### config.mk
export PLATFORM = asap7
export DESIGN_NAME = mux_rr_arbiter_flat
export DESIGN_NICKNAME = d
export VERILOG_FILES = /design/src/rtl/mux_rr_arbiter_if.sv /design/src/rtl/mux_rr_arbiter.sv /design/src/flat_wrapper.sv
export SDC_FILE = /design/constraint.sdc
export NUM_CORES = 1
export LEC_CHECK = 0
export ABC_AREA = 1
export BUFFER_PORTS_ARGS = -buffer_cell BUFx2_ASAP7_75t_R
export CAP_MARGIN = 20
export CORE_ASPECT_RATIO = 1.2
export CORE_MARGIN = 2
export CORE_UTILIZATION = 25
export CORNER = WC
export DETAILED_ROUTE_END_ITERATION = 8
export HOLD_SLACK_MARGIN = 12.0
export PLACE_DENSITY_LB_ADDON = 0.15
export SLEW_MARGIN = 10
export SYNTH_ARGS = -nofsm -noshare
export SYNTH_HDL_FRONTEND = slang
export SYNTH_SLANG_ARGS = --single-unit
### constraint.sdc
# times in ps, capacitances in fF
create_clock -name clk -period 483 [get_ports clk]
set_input_delay 24.15 -clock clk [delete_from_list [all_inputs] [get_ports clk]]
set_output_delay 24.15 -clock clk [all_outputs]
set_load 2 [all_outputs]
### src/rtl/mux_rr_arbiter_if.sv
// rtl/mux_rr_arbiter_if.sv - request/grant/select bundle between requesters, arbiter and 4:1 mux
interface mux_rr_arbiter_if;
  logic [3:0] req;
  logic [3:0] gnt;
  logic       s0;
  logic       s1;
  logic       busy;

  // Arbiter side: consumes requests, produces grant and mux selects
  modport master (
    input  req,
    output gnt,
    output s0,
    output s1,
    output busy
  );

  // Requester/mux side: produces requests, observes grant and selects
  modport slave (
    output req,
    input  gnt,
    input  s0,
    input  s1,
    input  busy
  );
endinterface

### src/rtl/mux_rr_arbiter.sv
// rtl/mux_rr_arbiter.sv - round-robin arbiter with hold limit driving 4:1 mux selects
module mux_rr_arbiter #(
  parameter int MAX_HOLD = 8,
  parameter int CNT_W    = 4
) (
  input  logic              clk,
  input  logic              rst,
  mux_rr_arbiter_if.master  bus
);

  typedef enum logic {IDLE, GRANT} state_t;

  state_t           state_q;
  logic [1:0]       own_q;
  logic [1:0]       ptr_q;
  logic [CNT_W-1:0] cnt_q;
  logic [3:0]       gnt_q;
  logic             s0_q;
  logic             s1_q;
  logic             busy_q;

  logic             win_vld_d;
  logic [1:0]       win_idx_d;
  logic             release_d;

  // Winner search: first requester at or after ptr, wrapping modulo 4.
  // ptr always equals own+1 while granted, so the same search serves both
  // the idle case and the release case.
  always_comb begin
    win_vld_d = 1'b0;
    win_idx_d = ptr_q;
    for (int k = 3; k >= 0; k--) begin
      if (bus.req[ptr_q + 2'(k)]) begin
        win_vld_d = 1'b1;
        win_idx_d = ptr_q + 2'(k);
      end
    end
  end

  // Owner gives up the mux when it drops its request or its hold budget is spent
  always_comb begin
    release_d = !bus.req[own_q] || (cnt_q == CNT_W'(MAX_HOLD));
  end

  // Arbitration FSM with registered grant, selects and busy
  always_ff @(posedge clk or posedge rst) begin
    if (rst) begin
      state_q <= IDLE;
      own_q   <= 2'd0;
      ptr_q   <= 2'd0;
      cnt_q   <= '0;
      gnt_q   <= 4'b0000;
      s0_q    <= 1'b0;
      s1_q    <= 1'b0;
      busy_q  <= 1'b0;
    end else begin
      if ((state_q == GRANT) && !release_d) begin
        cnt_q <= cnt_q + CNT_W'(1);
      end else if (win_vld_d) begin
        // New grant, or re-grant of a lone owner whose hold expired
        state_q <= GRANT;
        own_q   <= win_idx_d;
        ptr_q   <= win_idx_d + 2'd1;
        cnt_q   <= CNT_W'(1);
        gnt_q   <= 4'b0001 << win_idx_d;
        s0_q    <= win_idx_d[1];
        s1_q    <= win_idx_d[0];
        busy_q  <= 1'b1;
      end else begin
        // Nobody wants the mux; selects keep their last value
        state_q <= IDLE;
        cnt_q   <= '0;
        gnt_q   <= 4'b0000;
        busy_q  <= 1'b0;
      end
    end
  end

  assign bus.gnt  = gnt_q;
  assign bus.s0   = s0_q;
  assign bus.s1   = s1_q;
  assign bus.busy = busy_q;

endmodule

### src/flat_wrapper.sv
// flat-port wrapper written by rule: the top's interface ports become plain ports
module mux_rr_arbiter_flat 
#(
  parameter int MAX_HOLD = 8,
  parameter int CNT_W    = 4
)
  (clk, rst, bus_req, bus_gnt, bus_s0, bus_s1, bus_busy);
  mux_rr_arbiter_if bus_i ();
  input  logic clk;
  input  logic rst;
  input wire logic [$bits(bus_i.req)-1:0] bus_req;
  output wire logic [$bits(bus_i.gnt)-1:0] bus_gnt;
  output wire logic [$bits(bus_i.s0)-1:0] bus_s0;
  output wire logic [$bits(bus_i.s1)-1:0] bus_s1;
  output wire logic [$bits(bus_i.busy)-1:0] bus_busy;
  assign bus_i.req = bus_req;
  assign bus_gnt = bus_i.gnt;
  assign bus_s0 = bus_i.s0;
  assign bus_s1 = bus_i.s1;
  assign bus_busy = bus_i.busy;
  mux_rr_arbiter #(.MAX_HOLD(MAX_HOLD), .CNT_W(CNT_W)) u_core (.clk(clk), .rst(rst), .bus(bus_i));
endmodule
# --- Word level (Yosys, flattened, before mapping) ---
# Cells that the tools add are included.
word_totals:
  reg_bits: 15
  wordCells: 47
classes:
  addsub: 5
  magnitude_cmp: 5
  eq_ne: 1
  n_shift: 1
  n_mux: 22
  bitwise_logic: 1
  reduce_logical: 5
ops:
  columns: ["cell", "count"]
  rows:
  - ["< comparator 2 x 3 -> 1 bit, second input constant", 5]
  - ["2-to-1 mux 1 bit", 11]
  - ["binary-select mux 1 bit (select 2 bit)", 5]
  - ["2-to-1 mux 2 bit", 4]
  - ["2-to-1 mux 4 bit", 2]
  - ["adder 2 x 1 -> 2 bit, second input constant", 2]
  - ["adder 2 bit, second input constant", 2]
  - ["adder 4 x 1 -> 4 bit, second input constant", 1]
  - ["== test 4 bit, second input constant", 1]
  - ["left shift 1 x 2 -> 4 bit, first input constant", 1]
  - ["zero test 1 bit", 2]
  - ["AND reduction 2 bit", 1]
  - ["logical AND 1 bit", 1]
  - ["logical OR 1 bit", 1]
  - ["NOT 1 bit", 1]

# --- Depth between registers and ports, before layout ---
depth:
  ltp_word: 9
  ltp_mapped: 10
  depth_no_buf: 10

# --- Least setup slack after synthesis ---
# Ideal clock, no wire load.
synth_timing:
  path_kind: "register -> register"
  startpoint: "reg u_core.ptr_q[0]"
  endpoint: "reg u_core.ptr_q[1]"
  setup_time_ps: 36.7
  t_arrival_ps: 405.5
  path_slack_ps: 40.7
  path_stages_with_launch: 11
  path_buffers: 1
  synth_period_minus_slack_ps: 442.3
  path_cell_list: "DFFASRHQNx1 BUFx12f AND2x4 NOR2x2 NAND2x1 NAND2x2 INVx2 AO21x1 AOI21x1 NAND2x1 NAND2x1"
synth_via:
  elab_chain_len: 8
synth_rtl:
  columns: ["item", "line_no", "text"]
  rows:
  - ["start: declaration", "mux_rr_arbiter.sv:15", "logic [1:0] ptr_q;"]
  - ["start signal: assignment", "mux_rr_arbiter.sv:63", "ptr_q <= win_idx_d + 2'd1;"]
  - ["adder 2 bit", "mux_rr_arbiter.sv:33, mux_rr_arbiter.sv:35", null]
  - ["binary-select mux 1 bit (select 2 bit)", "mux_rr_arbiter.sv:33", "if (bus.req[ptr_q + 2'(k)]) begin"]
  - ["2-to-1 mux 1 bit (not written as such)", "mux_rr_arbiter.sv:33", null]
  - ["2-to-1 mux 2 bit / 2-to-1 mux 1 bit (equally long branches) (4 in a row)", "mux_rr_arbiter.sv:33", null]
  - ["adder 2 x 1 -> 2 bit / AND reduction 2 bit (equally long branches)", null, null]
# Several ways; a longest one is shown, not always the timed one. The select of a mux whose other input is x is not followed.
# A chain may end at the register's enable or synchronous reset.

# --- Worst setup path after layout ---
# Same ends and word-level chain as after synthesis.

==> run_results.csv <==
group,metric,value,unit
outcome,outcome,"completed",
routing,dr_wl_m4,19,µm
placed_design,numPortBuffers,12,
finish,final_cells,208,
sta,finalCriticalPeriod,464.3,ps
clock_tree,root_buffer,"BUFx2",
sta,slew_headroom,0.4500,
routing,firstDrtPassIters,2,
power,switchingPower,0.1137,mW
clock_tree,clkLatencyLatePin,62,ps
global_routing,grt.total_usage,0.02527,
critical_path,r2r_start,"u_core.ptr_q[0]",
synth,postSynthCellCount,117,
floorplan,dieHeight,12.54,µm
routing,routed_wl,280,µm
clock_tree,path_clk_slew,38,ps
routing,ant_nets,0,
power,p_clk_frac,0.067,
clock_tree,post_cts_resized,0,
synth,syn_area_per_cell,0.1300,µm²
critical_path,cp.required,517,ps
global_routing,grt_max_degree,14,
routing,wl_per_cell,1.346,µm
global_routing,grt_pass1_wl,454,µm
global_routing,first_global_vias,934,
floorplan,die_area,139.5,µm²
sta,worst_slew_pin_slew,176.0,ps
routing,route.m3.wl,139,µm
power,pwr-share-seq,0.215,
critical_path,end_kind,"flip-flop",
clock_tree,cts_buffer_depth,2,
placed_design,place.gp.congestion,0.5180,
finish,areaGrowthSynthToFinish,22.63,%
flow_run,maxCapViolations,0,
critical_path,worst-setup-path-type,"reg2reg",
power,leakagePower,156.6,nW
min_path,min_path_type,"in2async",
sta,maxSlewViolCount,0,
sta,finalCritPeriodShare,0.9612,
power,p_per_area,11880,nW/µm²
critical_path,reg2reg_depth,11,
global_routing,grt_overflow,0,
clock_tree,clock_sinks,13,
synth,seq_area_frac_synth,0.3241,
critical_path,rrSetupSlack,19,ps
placed_design,dp_cells,203,
floorplan,start_util,0.2588,
synth,synth_warnings,1,
routing,vias_per_cell,4.769,
routing,drt_iter0_drc,15,
power,pwr-share-comb,0.718,
sta,worst_clock_skew,4.391,ps
power,p_sw_frac,0.5134,
sta,max_freq,2154,MHz
critical_path,cp_max_fo,11,
synth,syn_area,15.21,µm²
clock_tree,htreeDepth,1,
clock_tree,cts_tree,"built",
routing,route.detailed.drc,0,
finish,layout-drive-gt1-share,0.3082,
finish,mostFrequentLayoutCells,"INVx1 (18), BUFx2 (18), NAND2x1 (15)",
power,p_int,0.1076,mW
synth,yosys_register_bits,13,
critical_path,critPathLaunchType,"flip-flop",
floorplan,coreArea,58.76,µm²
routing,num_vias,992,
critical_path,arrival,499,ps
routing,wl_m2,112,µm
power,ir_drop,0.001518,V
sta,finalSetupViolCount,0,
sta,tns,0,ps
synth,synth_cell_types,25,
sta,rsz0062_at_grt,"false",
placed_design,dp_hpwl,237.6,µm
floorplan,die_x,11.12,µm
floorplan,rows,31,
finish,final_nets,153,
clock_tree,cts_buffers,3,
critical_path,crit_start,"u_core.ptr_q[0]",
floorplan,top_level_ports,13,
finish,n_antenna_cell,0,
sta,hold_violations,0,
[power groups by stage]
stage	logic [mW]	clock network [mW]	registers, mW
4_1_cts	0.161	0.0151	0.0478
5_1_grt	0.169	0.0160	0.0486
3_5_place_dp	0.161	0	0.0485
6_report	0.159	0.0148	0.0477
2_1_floorplan	0.145	0	0.0459
3_3_place_gp	0.161	0	0.0484
[what timing repair did]
item                                   in CTS  in global routing
hold buffers                                1                  0
endpoints found under the hold margin      13                  0
setup buffers                               0                  0
[per-stage QoR]
stage	cell area (µm²)	util	hold WS, ps	setup WS, ps	power, mW
2_1_floorplan	15.73	-	37.81	40.74	0.1907
3_3_place_gp	18.28	0.3112	77.12	27.79	0.2094
3_5_place_dp	18.28	0.3112	78.91	24.67	0.2092
4_1_cts	18.65	0.3174	26.09	20.63	0.2242
5_1_grt	18.65	0.3174	26.61	0.7566	0.2335
6_report	18.65	0.3174	25.20	18.74	0.2215
[flip-flops by register name, indices dropped and copies added, names as in the netlist]
name	cells
u_core.own_q	1
u_core.bus.gnt	4
u_core.cnt_q	4
u_core.ptr_q	2
u_core.bus.s0	1
u_core.bus.busy	1
[area by class of cell]
cell class | count | area, µm²
repair buffers | 15 | 1.166
multi-input cells | 81 | 8.967
clock buffers | 4 | 0.2916
well taps | 62 | 1.808
inverters | 20 | 0.9185
tie cells | 13 | 0.5686
fillers | 297 | 40.11
flip-flops and latches | 13 | 4.928
[routing by layer]
layer | part of all wire | up-vias | global-route usage
M6 | 0 | 0 | 0
M7 | 0 | - | 0
M3 | 0.50 | 30 | 0.04773
M4 | 0.068 | 11 | 0.01094
M2 | 0.40 | 545 | 0.05332
M1 | - | 406 | -
M5 | 0.032 | 0 | 0.01144
[path summary, 6_finish.rpt]
path | endpoint
max reg2reg | u_core.ptr_q[1]
max | u_core.ptr_q[1]
min | u_core.bus.gnt[3]
min in group clk | u_core.bus.busy
max in group asynchronous | u_core.bus.s0
min reg2reg | u_core.bus.s0
[cells in the mapped netlist]
| library cell | count | area, µm² |
|---|---|---|
| OA21x2 | 3 | 0.3062 |
| AOI21x1 | 7 | 0.8165 |
| NAND3x2 | 1 | 0.2916 |
| OAI21x1 | 9 | 1.050 |
| XOR2x2 | 2 | 0.3208 |
| AND2x4 | 1 | 0.1458 |
| NAND2x1 | 15 | 1.312 |
| AOI211x1 | 1 | 0.1750 |
| TIEHIx1 | 1 | 0.04374 |
| INVx2 | 1 | 0.05832 |
| OR3x1 | 1 | 0.08748 |
| NAND3x1 | 2 | 0.3208 |
| INVx3 | 1 | 0.07290 |
| BUFx12f | 1 | 0.2624 |
| NOR3x1 | 1 | 0.1604 |
| NOR2x1 | 12 | 1.050 |
| XNOR2x2 | 1 | 0.1604 |
| BUFx3 | 1 | 0.08748 |
| DFFASRHQNx1 | 13 | 4.928 |
| AND3x1 | 2 | 0.1750 |
| AND2x2 | 6 | 0.5249 |
| AO21x1 | 7 | 0.6124 |
| NAND2x2 | 5 | 0.7290 |
| INVx1 | 18 | 0.7873 |
| NOR2x2 | 5 | 0.7290 |
[critical path, stage by stage, from the launching register on]
cell and delay, ps:
DFFASRHQNx1 97, BUFx6f 46, INVx3 22, NAND2x1 26
AOI21x1 33, NOR2x1 37, INVx1 28, NAND2x2 22
AO21x1 42, AOI21x1 30, NAND2x1 28, NAND2x1 24
[logic make-up after synthesis]
| family | after synthesis | synth area share |
|---|---|---|
| XOR/XNOR | 3 | 0.03164 |
| AND/OR/NAND/NOR | 51 | 0.3634 |
| buffers and inverters | 22 | 0.08341 |
| other | 1 | 0.002876 |
| flip-flops | 13 | 0.3241 |
| AO/OA/AOI/OAI | 27 | 0.1946 |
No activity file was read; power rests on OpenSTA's default activity.
